==> src/rtl/mul_div_pkg.sv <==
// Shared encodings and helpers for the iterative multiply/divide unit.
package mul_div_pkg;

    localparam int DEFAULT_WIDTH = 32;

    typedef enum logic [1:0] {
        OP_MUL   = 2'b00,
        OP_MULHU = 2'b01,
        OP_DIVU  = 2'b10,
        OP_REMU  = 2'b11
    } op_t;

    typedef enum logic [1:0] {
        S_IDLE = 2'b00,
        S_CALC = 2'b01,
        S_DONE = 2'b10
    } state_t;

    // Multiplies walk the product register right; divides walk left.
    function automatic logic is_mul(input op_t o);
        return (o == OP_MUL) || (o == OP_MULHU);
    endfunction

endpackage

==> src/rtl/mul_div_step.sv <==
// One combinational iteration: a shift-add multiply step or a restoring
// divide step, selected by the operation.
module mul_div_step
    import mul_div_pkg::*;
#(
    parameter int WIDTH = DEFAULT_WIDTH
) (
    input  logic [WIDTH-1:0] acc_i,      // product high half / partial remainder
    input  logic             bit_i,      // multiplier LSB / next dividend MSB
    input  logic [WIDTH-1:0] operand_i,  // multiplicand / divisor
    input  op_t              op_i,
    output logic [WIDTH-1:0] acc_o,
    output logic             bit_o       // product bit shifted out / quotient bit
);

    logic [WIDTH:0]   sum;
    logic [WIDTH:0]   shifted;
    logic [WIDTH-1:0] trial;

    // Compute the next accumulator and the bit that enters the low register.
    always_comb begin
        // NOTE: every signal written here gets a default first, so no path
        // leaves one unassigned and no latch is inferred.
        acc_o   = acc_i;
        bit_o   = 1'b0;
        sum     = '0;
        shifted = '0;
        trial   = '0;
        if (is_mul(op_i)) begin
            sum   = {1'b0, acc_i} + (bit_i ? {1'b0, operand_i} : '0);
            acc_o = sum[WIDTH:1];
            bit_o = sum[0];
        end else begin
            // The shifted partial remainder needs WIDTH+1 bits; a successful
            // subtraction always leaves less than the divisor, so WIDTH bits
            // of the difference are exact.
            shifted = {acc_i, bit_i};
            trial   = shifted[WIDTH-1:0] - operand_i;
            if (shifted >= {1'b0, operand_i}) begin
                acc_o = trial;
                bit_o = 1'b1;
            end else begin
                acc_o = shifted[WIDTH-1:0];
            end
        end
    end

endmodule

==> src/rtl/unidade_mul_div.sv <==
// Iterative unsigned multiply/divide execute stage. Takes WIDTH cycles of
// iteration plus one DONE cycle that pulses the register-file write enable.
module unidade_mul_div
    import mul_div_pkg::*;
#(
    parameter int WIDTH = DEFAULT_WIDTH
) (
    input  logic             clock,
    input  logic             reset,
    input  logic             start,
    input  logic [1:0]       op,
    input  logic [WIDTH-1:0] readA,
    input  logic [WIDTH-1:0] readB,
    input  logic [4:0]       rc,
    output logic             busy,
    output logic [WIDTH-1:0] write,
    output logic [4:0]       rc_out,
    output logic             writeReg
);

    localparam int               CNT_W = (WIDTH > 1) ? $clog2(WIDTH) : 1;
    localparam logic [CNT_W-1:0] LAST  = CNT_W'(WIDTH - 1);

    state_t           state_q,   state_d;
    logic [CNT_W-1:0] cnt_q,     cnt_d;
    op_t              op_q,      op_d;
    logic [WIDTH-1:0] operand_q, operand_d;  // multiplicand or divisor
    logic [WIDTH-1:0] acc_q,     acc_d;      // product high / remainder
    logic [WIDTH-1:0] lo_q,      lo_d;       // multiplier->product low / dividend->quotient
    logic [4:0]       rc_q,      rc_d;
    logic [WIDTH-1:0] write_q,   write_d;
    logic [4:0]       rc_out_q,  rc_out_d;

    logic             step_bit_in;
    logic             step_bit_out;
    logic [WIDTH-1:0] step_acc;
    logic [WIDTH-1:0] lo_next;

    assign step_bit_in = is_mul(op_q) ? lo_q[0] : lo_q[WIDTH-1];
    assign lo_next     = is_mul(op_q) ? {step_bit_out, lo_q[WIDTH-1:1]}
                                      : {lo_q[WIDTH-2:0], step_bit_out};

    mul_div_step #(
        .WIDTH (WIDTH)
    ) u_step (
        .acc_i     (acc_q),
        .bit_i     (step_bit_in),
        .operand_i (operand_q),
        .op_i      (op_q),
        .acc_o     (step_acc),
        .bit_o     (step_bit_out)
    );

    // Next-state logic: accept in IDLE, iterate in CALC, publish in DONE.
    always_comb begin
        state_d   = state_q;
        cnt_d     = cnt_q;
        op_d      = op_q;
        operand_d = operand_q;
        acc_d     = acc_q;
        lo_d      = lo_q;
        rc_d      = rc_q;
        write_d   = write_q;
        rc_out_d  = rc_out_q;
        case (state_q)
            S_IDLE: begin
                if (start) begin
                    state_d = S_CALC;
                    op_d    = op_t'(op);
                    cnt_d   = '0;
                    acc_d   = '0;
                    rc_d    = rc;
                    if (is_mul(op_t'(op))) begin
                        operand_d = readA;
                        lo_d      = readB;
                    end else begin
                        operand_d = readB;
                        lo_d      = readA;
                    end
                end
            end
            S_CALC: begin
                acc_d = step_acc;
                lo_d  = lo_next;
                cnt_d = cnt_q + 1'b1;
                if (cnt_q == LAST) begin
                    state_d  = S_DONE;
                    cnt_d    = '0;
                    rc_out_d = rc_q;
                    case (op_q)
                        OP_MULHU, OP_REMU: write_d = step_acc;
                        default:           write_d = lo_next;
                    endcase
                end
            end
            S_DONE: begin
                state_d = S_IDLE;
            end
            default: begin
                state_d = S_IDLE;
            end
        endcase
    end

    // Control state and visible outputs, cleared by synchronous reset.
    always_ff @(posedge clock) begin
        // NOTE: sequential state uses non-blocking assignments so every
        // register samples values from before the edge.
        if (reset) begin
            state_q  <= S_IDLE;
            cnt_q    <= '0;
            write_q  <= '0;
            rc_out_q <= '0;
        end else begin
            state_q  <= state_d;
            cnt_q    <= cnt_d;
            write_q  <= write_d;
            rc_out_q <= rc_out_d;
        end
    end

    // Datapath registers, always reloaded before use on each accepted start.
    always_ff @(posedge clock) begin
        // NOTE: these carry no reset; their contents are never observed
        // before IDLE loads them, so a reset here would only add fan-out.
        op_q      <= op_d;
        operand_q <= operand_d;
        acc_q     <= acc_d;
        lo_q      <= lo_d;
        rc_q      <= rc_d;
    end

    assign busy     = (state_q != S_IDLE);
    assign writeReg = (state_q == S_DONE);
    assign write    = write_q;
    assign rc_out   = rc_out_q;

endmodule

==> config.mk <==
export PLATFORM = asap7
export DESIGN_NAME = unidade_mul_div
export DESIGN_NICKNAME = d
export VERILOG_FILES = /design/src/rtl/mul_div_pkg.sv /design/src/rtl/mul_div_step.sv /design/src/rtl/unidade_mul_div.sv
export SDC_FILE = /design/constraint.sdc
export NUM_CORES = 1
export LEC_CHECK = 0
export BUFFER_PORTS_ARGS = -buffer_cell BUFx2_ASAP7_75t_R
export CAP_MARGIN = 20
export CORE_ASPECT_RATIO = 0.7
export CORE_MARGIN = 2
export CORE_UTILIZATION = 45
export CORNER = WC
export CTS_BUF_LIST = BUFx16f_ASAP7_75t_R
export DETAILED_ROUTE_END_ITERATION = 10
export GPL_TIMING_DRIVEN = 0
export PLACE_DENSITY = 0.75
export SYNTH_ARGS = -nofsm -noshare
export SYNTH_HDL_FRONTEND = slang
export SYNTH_SLANG_ARGS = --single-unit
==> constraint.sdc <==
# times in ps, capacitances in fF
create_clock -name clock -period 770 [get_ports clock]
set_input_delay 77 -clock clock [delete_from_list [all_inputs] [get_ports clock]]
set_output_delay 77 -clock clock [all_outputs]
set_load 1 [all_outputs]
[Yosys cells after proc, flatten, opt, wreduce, memory -nomap -nowiden]
Cells that the tools add are included.
Word-level totals
  input bits: 74
  bits in registers: 147
  output and inout bits: 39
Cells by class
  $add $sub $neg: 3
  eq/ne operators: 8
  multiplexer cells: 20
  order comparisons: 1
  reduce and logical (&&, ||, !) cells: 12
Operator list (count)
  32-bit two-way mux: 9
  32-bit one-hot mux with 2 select lines: 2
  32-bit by 33-bit adder with 33-bit output: 1
  33-bit by 32-bit >= comparator with 1-bit output: 1
  32-bit subtractor: 1
  5-bit two-way mux: 2
  5-bit one-hot mux with 2 select lines: 1
  2-bit AND reduction: 4
  2-bit by 1-bit == test with 1-bit output, second input constant: 3
  2-bit logical NOT: 3
  5-bit by 1-bit adder with 5-bit output, second input constant: 1
  5-bit == test, second input constant: 1
  2-bit == test, second input constant: 2
  2-bit two-way mux: 2
  2-bit != test, second input constant: 2
  2-bit one-hot mux with 2 select lines: 1
  2-bit nonzero test: 2
  1-bit two-way mux: 3
  1-bit logical OR: 2
  2-bit OR reduction: 1

[Longest topological paths before layout]
Gate-level depths: netlist of run 1.
  depth after elaboration: 8
  depth in mapped cells: 18
  depth with buffers taken out: 15

[Cells and area by module]
A second synthesis of run 1 with hierarchy kept.
Unflattened totals
  cells, all modules: 1863
  area total of the unflattened synthesis: 212.795 um2
By module, submodules not included
  unidade_mul_div: area an instance 113.491 um2, instances 1, cells each 942
  mul_div_step: area an instance 99.304 um2, instances 1, cells each 921

[Least setup slack after synthesis of run 1]
No wires, ideal clock.
  path type: reg-to-reg
  start point: reg op_q[1]
  end point: reg write_q[31] (netlist: write[31])
  path buffers: 4
  data arrival time: 837.3 ps
  library setup time: 8.2 ps
  cell stages (with the launch flop): 18
  slack: -75.6 ps
  data required time: 761.8 ps
  path through: DFFHQNx1 > BUFx3 > OAI21x1 > BUFx2 > BUFx2 > OR2x2 > FAx1 > OA211x2 > AO21x1 > AO32x1 > AO21x1 > AO31x2 > AO21x1 > AO221x1 > AO32x1 > OR2x2 > OA211x2 > BUFx3
Between the ends
  word-level cells in the longest chain between the ends: 8
  elaborated cells between the ends (all ways): 16
  classes of those cells: add/sub: 2; order compare: 1; eq/ne: 2; mux: 8; reduce/logical: 3
RTL lines
  start: declaration: line unidade_mul_div.sv:26  | op_t op_q, op_d;
  start signal: assignment: line unidade_mul_div.sv:126  | op_q <= op_d;
  2-bit by 1-bit == test with 1-bit output / 2-bit logical NOT (equally long branches): line mul_div_pkg.sv:21, unidade_mul_div.sv:90
  1-bit logical OR: line mul_div_pkg.sv:21  | return (o == OP_MUL) || (o == OP_MULHU);
  1-bit two-way mux: line unidade_mul_div.sv:39  | assign step_bit_in = is_mul(op_q) ? lo_q[0] : lo_q[WIDTH-1];
  32-bit two-way mux / 33-bit by 32-bit >= comparator with 1-bit output (equally long branches): line mul_div_step.sv:30, mul_div_step.sv:39
  32-bit by 33-bit adder with 33-bit output / 1-bit two-way mux (equally long branches): line mul_div_step.sv:30, mul_div_step.sv:39
  1-bit two-way mux: line mul_div_step.sv:29  | if (is_mul(op_i)) begin
  32-bit two-way mux: line unidade_mul_div.sv:40  | assign lo_next = is_mul(op_q) ? {step_bit_out, lo_q[WIDTH-1:1]}
  32-bit two-way mux (*): line unidade_mul_div.sv:90  | case (op_q)
  end signal: assignment: line unidade_mul_div.sv:117  | write_q <= write_d;
  end: declaration: line unidade_mul_div.sv:31  | logic [WIDTH-1:0] write_q, write_d;
Every way passes the cells marked *; elsewhere a longest branch is shown, timed or not.
A chain may end at the register's enable or synchronous reset.

[Worst setup path after layout of run 1]
  start point: reg op_q[1]
  end point: reg acc_q[22]
Between the ends
  word-level cells in the longest chain between the ends: 7
  elaborated cells between the ends (all ways): 11
  classes of those cells: add/sub: 2; order compare: 1; eq/ne: 1; mux: 5; reduce/logical: 2
RTL lines
  2-bit by 1-bit == test with 1-bit output / 2-bit logical NOT (equally long branches): line mul_div_pkg.sv:21
  1-bit logical OR (*): line mul_div_pkg.sv:21
  1-bit two-way mux: line unidade_mul_div.sv:39
  32-bit two-way mux (tied with other cells): line mul_div_step.sv:30  | sum = {1'b0, acc_i} + (bit_i ? {1'b0, operand_i} : '0);
  32-bit by 33-bit adder with 33-bit output / 32-bit two-way mux (equally long branches): line mul_div_step.sv:30, mul_div_step.sv:39
  32-bit two-way mux (*): line mul_div_step.sv:29
  32-bit one-hot mux with 2 select lines (*): line unidade_mul_div.sv:65  | case (state_q)
  end signal: assignment: line unidade_mul_div.sv:128  | acc_q <= acc_d;
  end: declaration: line unidade_mul_div.sv:28  | logic [WIDTH-1:0] acc_q, acc_d;
Marks and branches as above.

==> results of run 1 <==
-- timing repair --
item                       4_1_cts  5_1_grt
gates cloned                     0        1
setup buffers                   32       16
resized for setup               27       11
setup endpoints to repair       52       59
pin swaps                       42       37
-- final cells by class --
class	count	area, um^2
fill	2185	217
sequential	147	42.9
multi-input combinational	1258	141
clock inverter	9	0.875
clock buffer	22	7.06
timing repair buffer	158	12.1
tap	163	4.75
inverter	170	7.61
buffer	146	12.5
-- cells by family after synthesis --
kind of cell / Yosys count
AO/OA/AOI/OAI: 570
XOR/XNOR: 132
adder cells (fa/ha/maj): 48
buffers and inverters: 331
flip-flops: 147
AND/OR/NAND/NOR: 508
-- layer usage --
metal  global-route usage [%]  share of wire (%)  vias to the layer above
M7                          0                  0                        -
M6                      0.143               0.77                        2
M5                       2.17                3.2                       37
M4                       7.05                 21                      256
M3                       20.6                 41                     1931
M2                       29.0                 34                     9756
M1                          -                  -                     6344
-- flip-flops by register name (all words and copies together) (netlist names) --
signal and count:
lo_q 32, state_q 2, rc_q 5, acc_q 32
rc_out 5, op_q 2, write 32, cnt_q 5
operand_q 32
-- cells in the final DEF (no fill, tap or decap), types with 38 or more instances in the layout --
cell and instances:
BUFx2 241, INVx1 164, DFFHQNx1 146, AO21x1 143, AND2x2 141, NAND2x1 135, OA211x2 131, XNOR2x2 103
OA21x2 62, AOI21x1 54, AND3x1 50, NOR2x1 49, MAJx2 46, BUFx3 42, AO221x1 42, AO32x1 41
OR3x1 38
-- final timing paths --
kind	depth (start not counted)	endpoint	start	slack, ps
worst min register to register	1	lo_q[2]$_DFFE_PP_	lo_q[2]$_DFFE_PP_	82
worst max register to register	19	acc_q[22]$_SDFFCE_PN0P_	op_q[1]$_DFFE_PP_	-79
worst max-delay path	19	acc_q[22]$_SDFFCE_PN0P_	op_q[1]$_DFFE_PP_	-79
worst min-delay path	2	rc_q[3]$_DFFE_PP_	rc[3]	24
-- report_power, final --
part / internal, mW / switching, mW / leakage, nW
clock: 0.156 / 0.0860 / 165
sequential: 0.237 / 0.0358 / 424
combinational: 0.432 / 0.433 / 2330
-- critical path: cells and delay by family (launching register included) --
kind	cells	cell delay (ps)
xor+xnor	1	59
fa+ha+maj	3	138
flops	1	98
compound gates	8	340
simple gates	1	12
buf+inv	6	191
-- metrics by stage --
step,util (%),cell area (um^2)
global route,51.4,229
CTS,51.1,228
global placement,48.9,218
detailed placement,48.9,218
floorplan,-,205
finish,51.4,229
==> results.tsv, run 1 <==
metric	value	unit
IO Port Bufs	111	
Pwr per Cell Area	6040	nW/um^2
Worst Setup Start Kind	register	
crit-path cells	BUFx3 > BUFx6f > OAI21x1 > BUFx6f > BUFx6f > NAND2x2 > FAx1 > INVx1 > MAJx2 > MAJx2 > AO21x2 > AO21x2 > AO21x2 > AOI211x1 > XNOR2x2 > AO21x1 > OA211x2 > AO32x1 > BUFx3	
Sinks on Clock Net	147	
Netlist cell types	51	
Data required, critical path	847	ps
clock buffer depth	2	
count leader, synth	INVx1	
drt pass-1 iters	5	
largest net degree at the start of global routing	17	
Die Height	21.8	um
Synth area leader	DFFHQNx1	
Nets	1974	
Std-Cell Rows	65	
CTS Buf Count	17	
Hold Fails Final Rpt	0	
Synth area leaders	DFFHQNx1, XNOR2x2, OA211x2	
Seq/Total Area, Yosys	21.0	%
GRT overflow	0	
total track usage	12.0	%
Synth Flop Type	DFFHQNx1	
transition time at the pin with the least slew margin	210	ps
CP peak stage delay	98	ps
period utilization	110	%
final clock skew	10.1	ps
HPWL reported at the end of detailed placement	5.37	mm
Synth Warn #	1	
static leakage	2920	nW
Post-Syn Area	204	um^2
compound-cell area share of the yosys netlist	32.4	%
max capacitance violation total	0	
Non-Filler Instances	2073	
CTS root buf	BUFx16f	
min Tclk post-route	849	ps
Final Setup Violations	49	
Placed Cells	2010	
Async SR Flop Fraction	0	%
adder-cell area share of the yosys netlist	3.15	%
overall power	1.38	mW
M3 WL	2.75	mm
Vias/cell	8.84	
Syn Inst Count	1736	
Synth top area share	21.0	%
ant diodes	0	
simple-gate share of the synthesized area	22.8	%
crit-path max FO	10	
Vias	18300	
Fin Hold WS	24.0	ps
global placement routability congestion	0.656	
final WL	6.71	mm
CP Capture Type	register	
M2 wire length	2.26	mm
Die ar.	643	um^2
Area Growth Syn to Fin	12.0	%
Routed Antenna Nets	0	
fmax	1180	MHz
CTS HTree Levels	4	
IO Count	113	
Max-slew headroom	34.4	%
aggregate negative setup slack	-1963	ps
share of cells above drive strength 1	47.8	%
Clk Latency, worst-skew pair	88	ps
status	finished with violations	
failing checks	negative setup slack	
cts hold-fix bufs	0	
max-slew violation count	0	
Initial Util	45.9	%
top cells by count, synth	INVx1, AO21x1, DFFHQNx1	
Tightest Hold Check Type	in -> reg	
arrival time worst endpoint	926	ps
Worst VDD drop	2.50	mV
M4 Wirelength	1.44	mm
largest family of logic cells by synthesized area	compound AO/OA/AOI/OAI gates	
CTS tree	done	
setup slack after layout	-78.8	ps
RSZ-0062 raised after global routing	true	
Syn Nets	1812	
pre-CTS WS	-173	ps
XOR/XNOR share of the synthesized area	10.5	%
crit path max-delay cell type	DFFHQNx1	
mean post-synth cell area	0.118	um^2
die width	29.5	um
Wirelength per Cell	3.24	um
# DRC	0	
first-pass GRT wire length	9.49	mm
kind of critical path	reg -> reg	
core area	445	um^2
Synth Register Bits	147	
CTS clk-pin slew, worst paths	18	ps
drt initial violations	591	
vias in the first global route	15700	
No activity file was read; power rests on OpenSTA's default activity.
==> run 2: changes to the inputs <==
--- a/config.mk
+++ b/config.mk
@@ -5,7 +5,7 @@
 export SDC_FILE = /design/constraint.sdc
 export NUM_CORES = 1
 export LEC_CHECK = 0
-export BUFFER_PORTS_ARGS = -buffer_cell BUFx2_ASAP7_75t_R
+export BUFFER_PORTS_ARGS = -buffer_cell BUFx4_ASAP7_75t_R
 export CAP_MARGIN = 20
 export CORE_ASPECT_RATIO = 0.7
 export CORE_MARGIN = 2
==> run 2 against run 1 <==
Net effect:
- the run still ends with negative setup slack unresolved
- first-iteration DRC count decreased by 7.4%
- clock power down 10%
- sequential power is essentially flat
- critical path type unchanged
- critical endpoint is now write[16]$_SDFFE_PP0P_
==> results.tsv, run 2 (synthesized netlist as in run 1, its figures left out) <==
metric	value	unit	change
status	finished with violations		
failing checks	negative setup slack		
first-pass GRT wire length	9.44	mm	-0.53%
vias in the first global route	15500		-1.1%
Nets	1987		+0.66%
Final Setup Violations	46		-6.1%
IO Count	113		unchanged
Hold Crit Start	rc[2]		
crit-path cells	INVx2 > BUFx3 > OAI21x1 > BUFx6f > BUFx3 > BUFx6f > NAND2x2 > FAx1 > INVx1 > MAJx2 > MAJx2 > AO21x2 > AO21x2 > AO21x2 > XNOR2x2 > AND2x2 > XNOR2x2 > AO21x1 > BUFx3 > AO221x1		
drt initial violations	547		-7.4%
fin area	232	um^2	+1.4%
IO Port Bufs	111		unchanged
total track usage	12.0	%	-0.017 points
core area	445	um^2	unchanged
Vias/cell	8.83		-0.10%
Clk Latency, worst-skew pair	90	ps	+2 ps
final clock skew	12.8	ps	+2.72 ps
CTS root buf	BUFx16f		
CTS HTree Levels	4		unchanged
pre-CTS WS	-174	ps	-1.90 ps
Routed Antenna Nets	0		unchanged
min Tclk post-route	853	ps	+3.84 ps
Sinks on Clock Net	147		unchanged
kind of critical path	reg -> reg		
aggregate negative setup slack	-2095	ps	-132 ps
crit path from	lo_q[31]$_DFFE_PP_		
CP Capture Type	register		
overall power	1.37	mW	-0.58%
R2R Path Start	lo_q[31]$_DFFE_PP_		
Placed Cells	2010		unchanged
Max-slew headroom	39.2	%	+4.8 points
global placement routability congestion	0.652		-0.70%
cts hold-fix bufs	0		unchanged
Die Height	21.8	um	unchanged
Hold Fails Final Rpt	0		unchanged
Core Util, Final	52.1	%	+0.74 points
commonest non-fill, non-tap cells in the layout	INVx1, DFFHQNx1, AO21x1		
max capacitance violation total	0		unchanged
CTS tree	done		
crit-path max FO	4		-6
final WL	6.81	mm	+1.4%
Data required, critical path	843	ps	-4 ps
static leakage	3040	nW	+4.1%
Std-Cell Rows	65		unchanged
Fin Hold WS	34.0	ps	+9.99 ps
period utilization	111	%	+0.50 points
Post-DP Area	221	um^2	+1.5%
Die ar.	643	um^2	unchanged
Non-Filler Instances	2087		+0.68%
largest net degree at the start of global routing	17		unchanged
fmax	1170	MHz	-0.45%
Area Growth Syn to Fin	13.6	%	
share of cells above drive strength 1	48.1	%	+0.33 points
RSZ-0062 raised after global routing	true		
Reg area	42.9	um^2	about the same
transition time at the pin with the least slew margin	195	ps	-15.3 ps
Initial Util	45.9	%	unchanged
# DRC	0		unchanged
die width	29.5	um	unchanged
CTS Buf Count	17		unchanged
Wirelength per Cell	3.26	um	+0.71%
arrival time worst endpoint	926	ps	about the same
crit path max-delay cell type	DFFHQNx1		
clock buffer depth	2		unchanged
GRT overflow	0		unchanged
Pwr per Cell Area	5920	nW/um^2	-2.0%
Vias	18400		+0.57%
setup slack after layout	-82.6	ps	-3.84 ps
leading cell type in the layout, fill and taps excluded	INVx1		
Worst VDD drop	2.86	mV	+15%
max-slew violation count	0		unchanged
multi-input logic area	141	um^2	+0.23%
Tightest Hold Check Type	in -> reg		
HPWL reported at the end of detailed placement	5.38	mm	+0.16%
drt pass-1 iters	5		unchanged
CTS clk-pin slew, worst paths	18	ps	about the same
Worst Setup Start Kind	register		
CP peak stage delay	102	ps	+5 ps
fill cell count	2197		+0.55%
ant diodes	0		unchanged
==> run 2: final timing paths <==
path	end	cells after the start	slack [ps]
worst max-delay path	write[16]$_SDFFE_PP0P_	20	-83
worst min-delay path	rc_q[2]$_DFFE_PP_	2	34
worst max register to register	write[16]$_SDFFE_PP0P_	20	-83
worst min register to register	lo_q[2]$_DFFE_PP_	1	82
==> run 2: layout make-up <==
class	count	area share, %
inverter	170	3.28
buffer	143	5.30
multi-input combinational	1259	60.9
clock buffer	18	2.49
clock inverter	14	0.465
timing repair buffer	173	7.03
sequential	147	18.5
tap	163	2.05
==> run 2: what timing repair did <==
action,CTS,global route
setup endpoints to repair,54,51
gates resized for setup,17,21
cloned,0,3
setup buffers,21,40
pin swaps,27,57
==> run 2: layer usage <==
| layer | routed length [um] | share of wire (%) | GRT usage [%] | up-vias |
|---|---|---|---|---|
| M1 | - | - | - | 6377 |
| M3 | 2810 | 41 | 20.7 | 2099 |
| M2 | 2250 | 33 | 29.1 | 9691 |
| M6 | 45 | 0.66 | 0.526 | 0 |
| M4 | 1520 | 22 | 6.65 | 231 |
| M7 | 0 | 0 | 0 | - |
| M5 | 187 | 2.7 | 2.02 | 33 |
==> run 2: worst max-delay path, delay by kind of cell, from the launching register on <==
kind	cells	cell delay, ps
compound gates	6	250
buf+inv	7	206
fa+ha+maj	3	140
flops	1	102
xor+xnor	2	98
simple gates	2	41
==> run 2: power by group <==
part	total, mW	leakage, nW	internal (mW)	switching, mW
clock	0.217	144	0.131	0.0860
sequential	0.273	423	0.237	0.0361
combinational	0.884	2470	0.442	0.440
total	1.37	3040	0.810	0.562
==> run 3: changes to the inputs <==
--- a/config.mk
+++ b/config.mk
@@ -11,8 +11,9 @@
 export CORE_MARGIN = 2
 export CORE_UTILIZATION = 45
 export CORNER = WC
-export CTS_BUF_LIST = BUFx16f_ASAP7_75t_R
+export CTS_BUF_LIST = BUFx8_ASAP7_75t_R
 export DETAILED_ROUTE_END_ITERATION = 10
+export GPL_ROUTABILITY_DRIVEN = 0
 export GPL_TIMING_DRIVEN = 0
 export PLACE_DENSITY = 0.75
 export SYNTH_ARGS = -nofsm -noshare
==> constraint.sdc (replaced) <==
# times in ps, capacitances in fF
create_clock -name clock -period 770 [get_ports clock]
set_input_delay 77 -clock clock [delete_from_list [all_inputs] [get_ports clock]]
set_output_delay 77 -clock clock [all_outputs]
set_load 0.5 [all_outputs]
==> run 3 against run 2 <==
Net effect:
- flip-flop and latch count unchanged
- sequential share of layout area increased by 0.28 points
- the flow still finishes with violations (negative setup slack)
- count of clock-buffer cells in the layout unchanged
- clock skew decreased by 4.8 ps
- sequential power about the same
- largest power group unchanged
- cell area decreased by 1.5%
- setup slack improved by 11 ps
- die area unchanged
- non-clock buffer count decreased by 11
- cell count decreased by 0.53%
==> results.tsv, run 3 (synthesized netlist as in run 1, its figures left out) <==
metric	value	unit	change
max capacitance violation total	0		unchanged
fin area	229	um^2	-1.5%
IO Port Bufs	111		unchanged
total track usage	11.9	%	-0.049 points
fmax	1190	MHz	+1.3%
Routed Antenna Nets	0		unchanged
Nets	1976		-0.55%
period utilization	109	%	-1.4 points
Endpoint, Worst Hold	op_q[0]$_DFFE_PP_		
HPWL reported at the end of detailed placement	5.38	mm	unchanged
Area Growth Syn to Fin	12.0	%	
Data required, critical path	857	ps	+14 ps
WHS Path Cells	2		unchanged
Hold Fails Final Rpt	0		unchanged
status	finished with violations		
Wirelength per Cell	3.24	um	-0.80%
Post-DP Area	221	um^2	unchanged
r2r setup slk	-72	ps	+11 ps
Worst Setup Start Kind	register		
arrival time worst endpoint	929	ps	+3 ps
core area	445	um^2	unchanged
share of cells above drive strength 1	47.9	%	-0.25 points
CTS Buf Count	17		unchanged
max-slew violation count	0		unchanged
# DRC	0		unchanged
Sinks on Clock Net	147		unchanged
CTS tree	done		
Die Height	21.8	um	unchanged
final clock skew	7.96	ps	-4.83 ps
GRT overflow	0		unchanged
Placed Cells	2010		unchanged
drt pass-1 iters	4		-1
largest net degree at the start of global routing	17		unchanged
leading cell type in the layout, fill and taps excluded	INVx1		
CTS root buf	BUFx8		
ant diodes	0		unchanged
vias in the first global route	15500		-0.25%
transition time at the pin with the least slew margin	200	ps	+5.54 ps
min Tclk post-route	842	ps	-10.7 ps
cts hold-fix bufs	0		unchanged
Fin Hold WS	25.3	ps	-8.71 ps
Reg2Reg Depth	19		-5.0%
Non-Filler Instances	2076		-0.53%
Clk Latency, worst-skew pair	96	ps	+6 ps
Final Setup Violations	48		+4.3%
Initial Util	45.9	%	unchanged
Max-slew headroom	37.5	%	-1.7 points
final WL	6.72	mm	-1.3%
Die ar.	643	um^2	unchanged
Vias/cell	8.69		-1.6%
crit-path max FO	3		-1
Std-Cell Rows	65		unchanged
Crit Reg-Reg Endpoint	write[22]$_SDFFE_PP0P_		
drt initial violations	617		+13%
pre-CTS WS	-174	ps	unchanged
Core Util, Final	51.4	%	-0.77 points
commonest non-fill, non-tap cells in the layout	INVx1, DFFHQNx1, AO21x1		
Worst VDD drop	1.85	mV	-35%
CTS HTree Levels	4		unchanged
clock buffer depth	2		unchanged
kind of critical path	reg -> reg		
Tightest Hold Check Type	in -> reg		
failing checks	negative setup slack		
die width	29.5	um	unchanged
Pwr per Cell Area	5630	nW/um^2	-4.9%
setup slack after layout	-72.0	ps	+10.7 ps
R2R Path Start	lo_q[31]$_DFFE_PP_		
Hold Crit Start	op[0]		
IO Count	113		unchanged
CTS clk-pin slew, worst paths	26	ps	+8 ps
static leakage	2950	nW	-2.9%
RSZ-0062 raised after global routing	true		
first-pass GRT wire length	9.40	mm	-0.39%
Vias	18000		-2.1%
CP Capture Type	register		
[run 3: through the flow]
step,TNS (ps),power (mW)
final,-1759,1.29
after detailed placement,-4517,1.10
after floorplan,-311,0.980
after global routing,-2667,1.32
after global placement,-4278,1.10
after CTS,-934,1.25
[run 3: routing by layer]
layer	track usage, %	vias up	wire length [um]
M1	-	6349	-
M2	28.8	9496	2260
M3	20.6	1950	2760
M4	7.03	222	1480
M5	2.01	31	184
M6	0.201	0	27
M7	0	-	0
[run 3: critical path: stages, from the launching register on]
cell and delay (ps):
DFFHQNx1 107, INVx2 29, BUFx3 35, OAI21x1 29, BUFx6f 33, BUFx3 24
BUFx6f 25, NAND2x2 13, FAx1 42, INVx1 27, MAJx2 50, MAJx2 46
AO21x2 44, AO21x2 46, AO21x2 47, AOI211x1 30, XNOR2x2 59, AO21x1 30
OA211x2 62, AO221x1 50
[run 3: how the worst max path moves through the flow]
stage / startpoint / cells after the start / to / slack, ps
finish: lo_q[31]$_DFFE_PP_ / 19 / write[22]$_SDFFE_PP0P_ / -72
global route: op_q[1]$_DFFE_PP_ / 16 / acc_q[23]$_SDFFCE_PN0P_ / -90
CTS: op_q[1]$_DFFE_PP_ / 16 / acc_q[23]$_SDFFCE_PN0P_ / -65
detailed placement: lo_q[0]$_DFFE_PP_ / 18 / acc_q[31]$_SDFFCE_PN0P_ / -174
global placement: lo_q[0]$_DFFE_PP_ / 18 / acc_q[31]$_SDFFCE_PN0P_ / -164
floorplan: lo_q[0]$_DFFE_PP_ / 18 / acc_q[31]$_SDFFCE_PN0P_ / -40
[run 3: cell type report]
cell class | instances | area, um^2
Sequential cell | 147 | 42.9
Clock inverter | 14 | 1.11
Tap cell | 163 | 4.75
Inverter | 170 | 7.61
Multi-Input combinational cell | 1259 | 142
Clock buffer | 18 | 3.15
Buffer | 141 | 12.1
Fill cell | 2214 | 217
Timing Repair Buffer | 164 | 15.6
[run 3: repair_timing]
action / CTS / global route
gates resized for setup: 19 / 21
gates cloned: 0 / 3
pin swaps: 48 / 43
endpoints found under the setup margin: 52 / 52
setup buffers: 28 / 25
[run 3: power by group]
part	leakage, nW	internal (mW)	switching (mW)
clock network	76.4	0.0682	0.0739
logic	2450	0.436	0.437
registers	423	0.235	0.0360
